`src/rtl/uncached_lsu_queue.sv`:
```
// Uncached load/store queue: arbitrates issue lanes into an in-order FIFO and
// plays each entry out as a single address/data bus transaction.
module uncached_lsu_queue #(
    parameter int LANES  = 2,
    parameter int DEPTH  = 4,
    parameter int ADDR_W = 32
) (
    input  logic                          clk,
    input  logic                          rst,
    input  logic [LANES-1:0]              req_valid_i,
    output logic [LANES-1:0]              req_ready_o,
    input  logic [LANES-1:0]              req_write_i,
    input  logic [LANES-1:0][1:0]         req_type_i,
    input  logic [LANES-1:0]              req_signed_i,
    input  logic [LANES-1:0][ADDR_W-1:0]  req_addr_i,
    input  logic [LANES-1:0][31:0]        req_wdata_i,
    output logic                          err_o,
    output logic                          bus_valid_o,
    input  logic                          bus_ready_i,
    output logic                          bus_write_o,
    output logic [ADDR_W-1:0]             bus_addr_o,
    output logic [1:0]                    bus_size_o,
    output logic [3:0]                    bus_strb_o,
    output logic [31:0]                   bus_wdata_o,
    input  logic                          bus_data_ok_i,
    input  logic [31:0]                   bus_rdata_i,
    output logic                          rsp_valid_o,
    output logic [$clog2(LANES)-1:0]      rsp_lane_o,
    output logic [31:0]                   rsp_data_o,
    output logic                          busy_o
);
    localparam int PTR_W  = $clog2(DEPTH);
    localparam int CNT_W  = PTR_W + 1;
    localparam int LANE_W = $clog2(LANES);

    typedef enum logic [2:0] {IDLE = 3'b001, ADDR = 3'b010, DATA = 3'b100} state_t;

    function automatic logic is_misaligned(input logic [1:0] size, input logic [1:0] off);
        is_misaligned = (size == 2'd1 && off[0]) || (size >= 2'd2 && off != 2'd0);
    endfunction

    function automatic logic [3:0] strobe(input logic [1:0] size, input logic [1:0] off);
        case (size)
            2'd0:    strobe = 4'b0001 << off;
            2'd1:    strobe = 4'b0011 << {off[1], 1'b0};
            default: strobe = 4'b1111;
        endcase
    endfunction

    function automatic logic [31:0] load_extract(input logic [31:0] rdata, input logic [1:0] off,
                                                 input logic [1:0] size, input logic sgn);
        logic [31:0] sh;
        sh = rdata >> {off, 3'b000};
        case (size)
            2'd0:    load_extract = {{24{sgn & sh[7]}}, sh[7:0]};
            2'd1:    load_extract = {{16{sgn & sh[15]}}, sh[15:0]};
            default: load_extract = sh;
        endcase
    endfunction

    state_t              state, state_nx;
    logic [PTR_W-1:0]    wptr, rptr;
    logic [CNT_W-1:0]    count;
    logic [LANE_W-1:0]   sel;
    logic                any_valid, full, accept, misaligned, push, pop, active;

    logic                mem_write  [DEPTH];
    logic [1:0]          mem_type   [DEPTH];
    logic                mem_signed [DEPTH];
    logic [ADDR_W-1:0]   mem_addr   [DEPTH];
    logic [31:0]         mem_wdata  [DEPTH];
    logic [LANE_W-1:0]   mem_lane   [DEPTH];

    logic [LANE_W-1:0]   rsp_lane_p1;
    logic [31:0]         rsp_data_p1;

    // Lowest-index valid lane wins; ready only looks at the registered count.
    always_comb begin
        sel       = '0;
        any_valid = 1'b0;
        for (int i = LANES - 1; i >= 0; i--) begin
            if (req_valid_i[i]) begin
                sel       = LANE_W'(i);
                any_valid = 1'b1;
            end
        end
    end

    assign full        = (count == CNT_W'(DEPTH));
    assign accept      = any_valid && !full;
    assign req_ready_o = accept ? (LANES'(1) << sel) : '0;
    assign misaligned  = is_misaligned(req_type_i[sel], req_addr_i[sel][1:0]);
    assign push        = accept && !misaligned;
    assign pop         = (state == DATA) && bus_data_ok_i;

    always_ff @(posedge clk) begin
        if (push) begin
            mem_write[wptr]  <= req_write_i[sel];
            mem_type[wptr]   <= req_type_i[sel];
            mem_signed[wptr] <= req_signed_i[sel];
            mem_addr[wptr]   <= req_addr_i[sel];
            mem_wdata[wptr]  <= req_wdata_i[sel];
            mem_lane[wptr]   <= sel;
        end
    end

    always_ff @(posedge clk) begin
        if (rst) begin
            wptr        <= '0;
            rptr        <= '0;
            count       <= '0;
            err_o       <= 1'b0;
            rsp_valid_o <= 1'b0;
            state       <= IDLE;
        end else begin
            if (push) wptr <= wptr + 1'b1;
            if (pop)  rptr <= rptr + 1'b1;
            case ({push, pop})
                2'b10:   count <= count + 1'b1;
                2'b01:   count <= count - 1'b1;
                default: count <= count;
            endcase
            err_o       <= accept && misaligned;
            rsp_valid_o <= pop && !mem_write[rptr];
            state       <= state_nx;
        end
    end

    always_comb begin
        state_nx = state;
        case (state)
            IDLE:    if (count != '0)   state_nx = ADDR;
            ADDR:    if (bus_ready_i)   state_nx = DATA;
            DATA:    if (bus_data_ok_i) state_nx = IDLE;
            default:                    state_nx = IDLE;
        endcase
    end

    // Response stage: data captured at pop, presented one cycle later.
    always_ff @(posedge clk) begin
        if (pop) begin
            rsp_lane_p1 <= mem_lane[rptr];
            rsp_data_p1 <= load_extract(bus_rdata_i, mem_addr[rptr][1:0],
                                        mem_type[rptr], mem_signed[rptr]);
        end
    end

    // Bus fields are zeroed while idle so stale queue contents never leak out.
    assign active      = (state != IDLE);
    assign bus_valid_o = (state == ADDR);
    assign bus_write_o = active && mem_write[rptr];
    assign bus_addr_o  = active ? mem_addr[rptr] : '0;
    assign bus_size_o  = active ? mem_type[rptr] : 2'd0;
    assign bus_strb_o  = (active && mem_write[rptr]) ? strobe(mem_type[rptr], mem_addr[rptr][1:0]) : 4'b0000;
    assign bus_wdata_o = active ? (mem_wdata[rptr] << {mem_addr[rptr][1:0], 3'b000}) : '0;
    assign rsp_lane_o  = rsp_valid_o ? rsp_lane_p1 : '0;
    assign rsp_data_o  = rsp_valid_o ? rsp_data_p1 : '0;
    assign busy_o      = (count != '0) || (state != IDLE) || rsp_valid_o;

endmodule

```
`config.mk`:
```
export PLATFORM = ihp-sg13g2
export DESIGN_NAME = uncached_lsu_queue
export DESIGN_NICKNAME = d
export VERILOG_FILES = /design/src/rtl/uncached_lsu_queue.sv
export SDC_FILE = /design/constraint.sdc
export NUM_CORES = 1
export LEC_CHECK = 0
export ABC_CLOCK_PERIOD_IN_PS = 3800
export BUFFER_PORTS_ARGS = -buffer_cell sg13g2_buf_4
export CAP_MARGIN = 15
export CORE_ASPECT_RATIO = 0.6
export CORE_UTILIZATION = 30
export CTS_CLUSTER_SIZE = 4
export DETAILED_ROUTE_END_ITERATION = 16
export GPL_ROUTABILITY_DRIVEN = 0
export SLEW_MARGIN = 10
export SYNTH_ARGS = -nofsm -noshare
export SYNTH_HDL_FRONTEND = slang
export SYNTH_SLANG_ARGS = --single-unit
```
`constraint.sdc`:
```
create_clock -name clk -period 3.8 [get_ports clk]
set_input_delay 0 -clock clk [delete_from_list [all_inputs] [get_ports clk]]
set_output_delay 0 -clock clk [all_outputs]
set_load 0.005 [all_outputs]
```
**Word-level counts from Yosys, hierarchy flattened**

Memories as Yosys holds them, arrays and structs flattened. A register that Yosys moved wholly into a read port is not among the register bits.
Index checks and enable logic that the tools add are counted.

- Register bits: 44
- Memory bits (writable): 276
- Word-level logic and storage cells: 96
- Memories: 6

- Add/sub/neg operators: 4
- $lt $le $gt $ge: 2
- Equal/unequal tests: 12
- Shift-type cells: 5
- Multiplexer cells: 39
- Bitwise operators: 2
- Reduce and logical (&&, ||, !) cells: 19

Memory list:

| memory | depth | bits a word | read ports | clocked after memory_dff | write ports | line | RTL |
|---|---|---|---|---|---|---|---|
| mem_addr | 4 | 32 | 1 | 1 | 1 | 70 | `logic [ADDR_W-1:0] mem_addr [DEPTH];` |
| mem_wdata | 4 | 32 | 1 | 1 | 1 | 71 | `logic [31:0] mem_wdata [DEPTH];` |
| mem_type | 4 | 2 | 1 | 1 | 1 | 68 | `logic [1:0] mem_type [DEPTH];` |
| mem_lane | 4 | 1 | 1 | 1 | 1 | 72 | `logic [LANE_W-1:0] mem_lane [DEPTH];` |
| mem_signed | 4 | 1 | 1 | 1 | 1 | 69 | `logic mem_signed [DEPTH];` |
| mem_write | 4 | 1 | 1 | 1 | 1 | 67 | `logic mem_write [DEPTH];` |

Operators with widths:

| kind | count |
|---|---|
| $mux 32 | 7 |
| $pmux 32 s2 | 1 |
| $shl 32x5->32 | 1 |
| $shr 32x5->32 | 1 |
| $mux 2 | 14 |
| $mux 1 | 10 |
| $mux 3 | 3 |
| $pmux 3 s3 | 1 |
| $logic_and 1x1->1 | 8 |
| $pmux 4 s2 | 1 |
| $eq 2x1->1 const B | 3 |
| $eq 3x3->1 const B | 2 |
| $pmux 3 s2 | 1 |
| $add 2x1->2 const B | 2 |
| $mux 4 | 1 |
| $ne 2x2->1 const B | 2 |
| $reduce_bool 2->1 | 2 |
| $shl 1x2->4 const A | 1 |
| $shl 2x2->4 const A | 1 |
| $add 3x1->3 const B | 1 |
| $eq 3x1->1 const B | 1 |
| $eq 3x2->1 const B | 1 |
| $logic_not 1->1 | 3 |
| $logic_or 1x1->1 | 3 |
| other kinds (11) | 12 |

**Depth between registers and ports, before layout**

Gate-level depths: netlist of the first run.

- Depth after elaboration: 11
- Mapped depth: 12
- Gate-level depth less buffers: 6

**Least setup slack after synthesis of the first run**

No wires, ideal clock.

- Path kind: register to register
- Start point: register (tool-made name)
- End point: register rsp_data_p1[27]
- Setup time: 0.120 ns
- Arrival time: 1.233 ns
- Slack: 2.447 ns
- Cell stages (with the launch flop): 11
- Buffers on the path: 4
- Clock period less this slack: 1.353 ns
- Path through: dfrbpq_1 > buf_8 > mux4_1 > buf_8 > mux2_1 > mux2_1 > nand4_1 > and2_1 > buf_8 > buf_8 > nand3_1

RTL lines:

| element | line | RTL |
|---|---|---|
| end signal: assignment | 143 | `rsp_data_p1 <= load_extract(bus_rdata_i, mem_addr[rptr][1:0],` |
| end: declaration | 75 | `logic [31:0] rsp_data_p1;` |

==> results of run 1 <==
==> timing repair <==
| action | CTS | global route |
|---|---|---|
| endpoints found under the hold margin | 73 | 0 |
| hold buffers | 63 | 0 |
| resized for setup | 0 | 0 |
==> metrics by stage <==
stage	worst slack, ns	cell area (um2)	instances
after CTS	1.21	42100	2009
after global placement	1.41	36000	1832
after floorplan	2.45	32400	1541
final	1.27	42100	2009
after detailed placement	1.43	36000	1832
after global routing	1.09	42100	2009
==> worst max-delay path: stages (launching register included) <==
cell	delay, ns
dfrbpq_1	0.32
buf_1	0.34
buf_1	0.39
buf_1	0.39
mux4_1	0.33
mux2_1	0.14
nor2_1	0.04
nor3_1	0.13
buf_4	0.13
==> area by class of cell <==
cell class	instances	area, um2
sequential	323	15800
timing repair buffer	462	6010
multi-input combinational	775	12700
clock inverter	1	5.44
inverter	12	65.3
clock buffer	113	5130
tie	323	2340
fill	5629	56600
==> synthesized netlist by cell type, types with 3 or more instances <==
cell type and number:
a22oi_1 16, dfrbpq_1 323, inv_1 12, a21oi_1 16
nor2b_1 6, and2_1 85, buf_8 26, buf_2 33
nand2b_1 8, nand2_1 35, buf_4 18, mux2_1 403
nor2_1 58, o21ai_1 10, a221oi_1 7, xnor2_1 3
nand4_1 4, nor3_1 19, nand3_1 18, mux4_1 71
buf_1 31
==> kinds of logic (layout without fill, tap and decap cells) <==
group / after synthesis / count (layout) / share of synthesized area [%]
buffers and inverters: 120 / 588 / 4.88
other: 1 / 323 / 0.0242
XOR/XNOR: 4 / 4 / 0.193
AO/OA/AOI/OAI: 50 / 50 / 1.75
flip-flops: 323 / 323 / 52.7
multiplexers: 474 / 474 / 33.4
AND/OR/NAND/NOR: 247 / 247 / 7.11
==> power by group through the flow <==
stage | combinational (mW) | sequential [mW] | clock [mW]
floorplan | 1.76 | 6.56 | 0
detailed placement | 2.67 | 6.77 | 0
CTS | 2.76 | 6.74 | 5.84
global route | 2.98 | 6.84 | 6.00
finish | 2.72 | 6.74 | 5.80
global placement | 2.64 | 6.76 | 0
==> cell usage in the layout (no fill, tap or decap) <==
| master | n |
|---|---|
| buf_2 | 10 |
| xnor2_1 | 3 |
| dfrbpq_1 | 323 |
| nor3_1 | 19 |
| nand2_2 | 1 |
| nand3_1 | 18 |
| tiehi | 323 |
| nand2_1 | 35 |
| a21o_2 | 1 |
| nand3b_1 | 2 |
| or4_1 | 1 |
| nand2b_1 | 8 |
| a21oi_1 | 16 |
| or2_1 | 2 |
| buf_4 | 283 |
| and2_1 | 85 |
| nand4_1 | 4 |
| xor2_1 | 1 |
| o21ai_1 | 10 |
| nor4_2 | 2 |
| buf_8 | 1 |
| nor4_1 | 2 |
| dlygate4sd3_1 | 63 |
| nor2b_2 | 1 |
| a221oi_1 | 7 |
| mux4_1 | 71 |
| a22oi_1 | 16 |
| nor2_2 | 2 |
| buf_1 | 105 |
| mux2_1 | 403 |
| nor2b_1 | 6 |
| nor2_1 | 58 |
| or3_1 | 1 |
| inv_1 | 13 |
| buf_16 | 113 |
==> layer usage <==
layer / GRT usage [%] / vias up / share of wire [%]
Metal5: 0 / - / 0.018
Metal4: 0 / 4 / 0.73
Metal3: 12.3 / 94 / 47
Metal2: 15.7 / 5220 / 52
Metal1: - / 5990 / -
==> final timing paths <==
| check | startpoint | end | slack (ns) | cells after the start |
|---|---|---|---|---|
| hold reg to reg | mem_type[3][1]$_DFFE_PP_ | mem_type[3][1]$_DFFE_PP_ | 0.29 | 2 |
| hold / removal | req_wdata_i[34] | mem_wdata[0][2]$_DFFE_PP_ | 0.04 | 3 |
| setup / recovery | register | bus_wdata_o[31] | 1.27 | 8 |
| setup reg to reg | register | rsp_data_p1[10]$_DFFE_PP_ | 1.46 | 8 |
==> flip-flops by register name, summed over array words and instances (netlist names), named ones only <==
| name | count |
|---|---|
| mem_addr | 128 |
| mem_wdata | 128 |
| rsp_data_p1 | 32 |
| mem_type | 8 |
| mem_lane | 4 |
| mem_signed | 4 |
| mem_write | 4 |
| count | 3 |
| state | 3 |
| rptr | 2 |
| wptr | 2 |
| err_o | 1 |
| rsp_lane_p1 | 1 |
| rsp_valid_o | 1 |
==> impl_metrics.toml, run 1 <==
[run_status]
outcome = "finished, violations left"
violations = "fanout limit"

[route]
drt-total-wl_um = 66900
first_iter_violations = 347
wl_metal2_um = 34700
wire_per_inst_um = 33.3
postRouteAntennaNets = 0
vias_per_cell = 5.63
drc = 0
drt-pass1-iter-count = 4
wl_metal4_um = 491
metal3_length_um = 31700
routed-via-count = 11308

[global_route]
grt_max_degree = 17
grt-ovfl-total = 0
grt_use_total_pct = 6.95
antenna_found_initial = 0
grt_pass1_vias = 12877
grt_pass1_wl_um = 99200

[flow_run]
cap_violations = 0

[timing]
layout_min_cycle_time_ns = 2.53
max_freq_ghz = 0.395
setup_viol = 0
max_slew_margin_pct = 60.6
fin_hold_ws_ns = 0.0450
rsz0062_at_grt = "false"
fanout_violations = 1
tns_ns = 0
final_max_slew_viol_count = 0
tightest_slew_ns = 0.989
skew_ns = 0.00929
finalHoldViolCount = 0
final.period_utilization_pct = 66.6

[clock_tree]
cts_setup_buffers = 0
clkLatencyLatePin_ns = 0.32
htreeDepth = 4
cts-root-buf = "buf_16"
cts_buffers = 98
cts_tree = "built"
clock-sinks = 323
clk_pin_slew_worst_paths_ns = 0.02
clockBufferDepth = 3

[critical_path]
end_kind = "output pin"
worstPathArrival_ns = 2.53
cp-start-kind = "register"
critPathMaxFanout = 7
crit_type = "register to output pin"
required_ns = 3.80

[floorplan]
die-area_mm2 = 0.124
die_w_um = 443
initial_core_util_pct = 30.4
placementRows = 64
die_y_um = 280
n_tap_cell = 0
ios = 284
core_area_mm2 = 0.0987

[power]
combPwrFrac_pct = 17.8
p_sw_mw = 3.02
total_power_mw = 15.3
vdd_drop_max_uv = 3290
leakagePower_nw = 3930
clkPwrFrac_pct = 38.0
power.density_mw_per_mm2 = 362
switching_share_pct = 19.8
p_int_mw = 12.2
pwr-share-seq_pct = 44.1

[layout]
utilization_pct = 42.7
area.growth.synth_to_final_pct = 40.2
nets = 2169
n_antenna_cell = 0
drive_above_1_share_pct = 20.6

[yosys]
yosys_warnings = 1
ys_types = 33
synth-main-ff-cell = "dfrbpq_1"
avgSynthCellArea_um2 = 24.6
ys_seq_area_share_pct = 52.7
synth_area_mm2 = 0.0300
synthCells = 1219
synth_top_area_share_pct = 52.7
yosysTopAreaCell = "dfrbpq_1"
ys_ff_latch = 323
netlist_top_cells_area = "dfrbpq_1, mux2_1, mux4_1"

[placed_design]
dp_hpwl_um = 51600
io_buffers = 283

[hold_path]
hold_path.class = "input port to register"
Power figures use the tool's default switching activity.
==> run 2, diff against run 1 <==
Settings changed: ABC_CLOCK_PERIOD_IN_PS 3800 to 2100.
Clock period 3.8 ns to 2.1 ns, I/O delays scaled along.
==> run 2 against run 1 <==
The flow still finishes with violations (fanout limit). Via count fell by 0.38%. Global-route usage rose by 0.16 points. Power rose by 81%. Sequential cell count did not move. Worst setup slack got worse by 1.1 ns. Utilization rose by 0.24 points. Sequential share of layout area fell by 0.20 points. Clock-buffer cell count did not move. Clock skew barely moved. Non-clock buffer count rose by 15. Largest cell class unchanged. Highest routed layer unchanged.
==> impl_metrics.toml, run 2 (same netlist as run 1, synthesis figures left out) <==
[power]
combPwrFrac_pct = 18.0
clkPwrFrac_pct = 37.9
power.density_mw_per_mm2 = 653
leakagePower_nw = 3910
pwr-share-seq_pct = 44.1
switching_share_pct = 19.9
p_sw_mw = 5.50
total_power_mw = 27.7
vdd_drop_max_uv = 16900
p_int_mw = 22.2

[global_route]
grt_max_degree = 17
grt-busiest-layer = "Metal2"
metal3_usage_pct = 12.6
antenna_found_initial = 0
grt_pass1_wl_um = 101000
grt-ovfl-total = 0
grt_pass1_vias = 12962
metal2_usage_pct = 16.0
use_metal4_pct = 0.0513
grt_use_total_pct = 7.10

[timing]
fanout_violations = 1
setup_viol = 0
layout_min_cycle_time_ns = 1.96
final.period_utilization_pct = 93.3
finalHoldViolCount = 0
skew_ns = 0.00886
worst_slack_ns = 0.141
max_freq_ghz = 0.511
tns_ns = 0
final_max_slew_viol_count = 0
rsz0062_at_grt = "false"
max_slew_margin_pct = 78.7
tightest_slew_ns = 0.533

[critical_path]
critPathMaxFanout = 8
cp-start-kind = "input port"
required_ns = 2.30
crit_type = "input port to register"
r2r_cells = 8
rrSetupSlack_ns = 0.18
rr_endpoint = "rsp_data_p1[8]$_DFFE_PP_"
end_kind = "register"
worstPathArrival_ns = 2.16

[layout]
area.growth.synth_to_final_pct = 41.0
nets = 2184
n_antenna_cell = 0
final_cell_mix = "mux2_1, tiehi, dfrbpq_1, buf_4, buf_16"
fill_cells = 5667
drive_above_1_share_pct = 22.0
top_regs = "mem_addr (128), mem_wdata (128), rsp_data_p1 (32)"
layout_commonest_cell = "mux2_1"

[clock_tree]
clk_pin_slew_worst_paths_ns = 0.02
clock-sinks = 323
cts_buffers = 98
cts_tree = "built"
cts-root-buf = "buf_16"
clockBufferDepth = 3
htreeDepth = 4
clkLatencyLatePin_ns = 0.32

[hold_path]
hold_end = "err_o$_SDFF_PP0_"
hold_path.class = "input port to register"
min_from = "req_valid_i[0]"
hold_depth = 3

[placed_design]
io_buffers = 283
pre_cts_slack_ns = 0.243
dp_hpwl_um = 53200

[run_status]
outcome = "finished, violations left"
violations = "fanout limit"

[route]
first_iter_violations = 426
postRouteAntennaNets = 0
drt-pass1-iter-count = 4
vias_per_cell = 5.57
wire_per_inst_um = 33.6
drt-total-wl_um = 68000
drc = 0
routed-via-count = 11265

[floorplan]
ios = 284
die-area_mm2 = 0.124
initial_core_util_pct = 30.4
die_w_um = 443
die_y_um = 280
core_area_mm2 = 0.0987
n_tap_cell = 0
placementRows = 64

[flow_run]
cap_violations = 0
## run 2: cell count changes in the layout (fill, tap and decap cells not counted), sizes merged
| cell | delta |
|---|---|
| buf | +15 |
## run 2: area by class of cell
| type | instances | area, um2 | area share (%) |
|---|---|---|---|
| clock buffers | 113 | 5130 | 12.1 |
| clock inverters | 1 | 5.44 | 0.0129 |
| inverters | 12 | 65.3 | 0.154 |
| multi-input cells | 775 | 12700 | 30.1 |
| flip-flops and latches | 323 | 15800 | 37.4 |
| tie cells | 323 | 2340 | 5.54 |
| repair buffers | 477 | 6230 | 14.7 |
## run 2: what timing repair did
action                                  4_1_cts  5_1_grt
endpoints found under the setup margin       29       62
endpoints found under the hold margin        82        0
gates resized for setup                       7        9
setup buffers                                 1        0
hold buffers                                 63        0
## run 2: routing by layer
metal / wire [um] / vias up
Metal3: 32500 / 86
Metal2: 34900 / 5159
Metal4: 537 / 2
Metal1: - / 6018
Metal5: 7 / -
## run 2: worst max path at each step
stage | from | end | slack [ns] | cells after the start
2_1_floorplan | register | rsp_data_p1[27]$_DFFE_PP_ | 0.75 | 10
3_3_place_gp | register | bus_addr_o[21] | 0.25 | 7
3_5_place_dp | register | bus_addr_o[21] | 0.24 | 7
4_1_cts | register | bus_wdata_o[31] | 0.004 | 8
5_1_grt | state[1]$_SDFFE_PP0P_ | bus_addr_o[21] | 0.006 | 6
6_report | req_valid_i[1] | mem_wdata[0][0]$_DFFE_PP_ | 0.14 | 9
## run 2: per-stage QoR
step / instance area, um2 / hold slack, ns / instances / util (%)
5_1_grt: 42300 / 0.0120 / 2024 / 42.9
3_3_place_gp: 36100 / 0.164 / 1846 / 36.6
2_1_floorplan: 32400 / 0.117 / 1541 / -
6_report: 42300 / 0.0351 / 2024 / 42.9
4_1_cts: 42300 / 0.000189 / 2024 / 42.9
3_5_place_dp: 36100 / 0.173 / 1846 / 36.6
## run 2: critical path: stages
cell,delay [ns]
dlygate4sd3_1,0.35
buf_4,0.10
nor2b_2,0.20
buf_2,0.22
buf_1,0.21
buf_1,0.27
mux2_1,0.26
dlygate4sd3_1,0.42
mux2_1,0.11
## run 2: power by group through the flow
| stage | Clock (mW) | Combinational, mW | Sequential, mW |
|---|---|---|---|
| global route | 10.9 | 5.43 | 12.4 |
| finish | 10.5 | 4.97 | 12.2 |
| detailed placement | 0 | 4.88 | 12.3 |
| CTS | 10.6 | 5.03 | 12.2 |
| floorplan | 0 | 3.18 | 11.9 |
| global placement | 0 | 4.82 | 12.2 |
==> run 3, diff against run 2 <==
Settings changed: CORE_MARGIN set to 20.
==> run 3 against run 2 <==
The flow still finishes with violations (fanout limit). Critical path depth rose by 1. Utilization rose by 0.85 points. First-iteration DRC count increased by 0.47%. Sequential share of layout area decreased by 0.73 points.
==> impl_metrics.toml, run 3 (same netlist as run 1, synthesis figures left out) <==
[route]
vias_per_cell = 5.53
drt-total-wl_um = 68800
drc = 0
wire_per_inst_um = 33.1
drt-pass1-iter-count = 4
postRouteAntennaNets = 0
routed-via-count = 11509
first_iter_violations = 428

[layout]
top_regs = "mem_addr (128), mem_wdata (128), rsp_data_p1 (32)"
layout_commonest_cell = "mux2_1"
final_cell_mix = "mux2_1, dfrbpq_1, tiehi, buf_4, buf_16"
n_antenna_cell = 0
nets = 2241
area.growth.synth_to_final_pct = 43.8
drive_above_1_share_pct = 21.5
fill_cells = 5536

[global_route]
grt_use_total_pct = 6.87
grt-busiest-layer = "Metal2"
antenna_found_initial = 0
use_metal4_pct = 0
grt_max_degree = 17
grt_pass1_wl_um = 101000
metal3_usage_pct = 12.0
grt-ovfl-total = 0
metal2_usage_pct = 15.9
grt_pass1_vias = 13027

[clock_tree]
cts-root-buf = "buf_16"
cts_tree = "built"
clk_pin_slew_worst_paths_ns = 0.02
htreeDepth = 4
cts_buffers = 98
clkLatencyLatePin_ns = 0.33
clock-sinks = 323
clockBufferDepth = 3

[critical_path]
required_ns = 2.30
cp-start-kind = "input port"
worstPathArrival_ns = 2.18
critPathMaxFanout = 8
end_kind = "register"
crit_type = "input port to register"
r2r_cells = 8

[timing]
skew_ns = 0.0125
max_freq_ghz = 0.507
worst_slack_ns = 0.127
tightest_slew_ns = 0.515
max_slew_margin_pct = 79.5
final.period_utilization_pct = 93.9
rsz0062_at_grt = "false"
layout_min_cycle_time_ns = 1.97
tns_ns = 0
setup_viol = 0
fanout_violations = 1
finalHoldViolCount = 0
final_max_slew_viol_count = 0

[floorplan]
n_tap_cell = 0
initial_core_util_pct = 30.4
die-area_mm2 = 0.128
core_area_mm2 = 0.0987
placementRows = 64
die_y_um = 285
ios = 284
die_w_um = 448

[placed_design]
dp_hpwl_um = 53000
io_buffers = 283
pre_cts_slack_ns = 0.225

[power]
leakagePower_nw = 3890
power.density_mw_per_mm2 = 643
vdd_drop_max_uv = 9630

[hold_path]
hold_path.class = "input port to register"
hold_depth = 3

[run_status]
violations = "fanout limit"
outcome = "finished, violations left"

[flow_run]
cap_violations = 0
-- run 3: cell types whose count changed in the layout (fill, tap and decap cells not counted), sizes merged --
cell	before	now
dlygate4sd3	63	111
buf	527	536
-- run 3: power breakdown --
group / internal [mW] / switching (mW) / total [mW]
sequential: 11.4 / 0.809 / 12.2
clock: 7.77 / 2.74 / 10.5
combinational: 3.11 / 1.96 / 5.07
total: 22.2 / 5.51 / 27.8
-- run 3: layout make-up --
type	count	area (um2)	share of cell area, %
sequential	323	15800	36.6
multi-input combinational	775	12700	29.5
timing repair buffer	534	7080	16.4
clock buffer	113	5130	11.9
tie	323	2340	5.43
inverter	12	65.3	0.151
clock inverter	1	5.44	0.0126
-- run 3: final timing paths --
| kind | from | to | slack, ns |
|---|---|---|---|
| worst min-delay path | req_wdata_i[54] | mem_wdata[0][22]$_DFFE_PP_ | 0.05 |
| worst max register to register | register | rsp_data_p1[12]$_DFFE_PP_ | 0.24 |
| worst min register to register | mem_type[3][1]$_DFFE_PP_ | mem_type[3][1]$_DFFE_PP_ | 0.28 |
| worst max-delay path | req_valid_i[1] | mem_addr[0][22]$_DFFE_PP_ | 0.13 |
-- run 3: critical path: stages --
cell and delay (ns):
dlygate4sd3_1 0.36, buf_4 0.10, nor2b_2 0.13, buf_2 0.17
buf_1 0.18, buf_1 0.21, buf_1 0.24, mux2_1 0.26
dlygate4sd3_1 0.41, mux2_1 0.12
-- run 3: stage by stage --
stage / utilization (%) / std cells / total power, mW / hold WS [ns] / area (um2)
2_1_floorplan: - / 1541 / 15.0 / 0.117 / 32400
3_3_place_gp: 36.6 / 1852 / 17.0 / 0.143 / 36200
3_5_place_dp: 36.6 / 1852 / 17.1 / 0.150 / 36200
4_1_cts: 43.1 / 2041 / 27.9 / 0.000603 / 42500
5_1_grt: 43.8 / 2081 / 28.8 / 0.000885 / 43200
6_report: 43.8 / 2081 / 27.8 / 0.0499 / 43200
-- run 3: repair_timing --
action	in CTS	in global routing
hold buffers	75	36
resized for setup	9	8
endpoints found under the hold margin	99	43
setup buffers	0	4
setup endpoints to repair	37	60
-- run 3: routing by layer --
layer | routed length [um] | part of all wire, %
Metal5 | 0 | 0
Metal4 | 1180 | 1.7
Metal3 | 31900 | 46
Metal2 | 35800 | 52
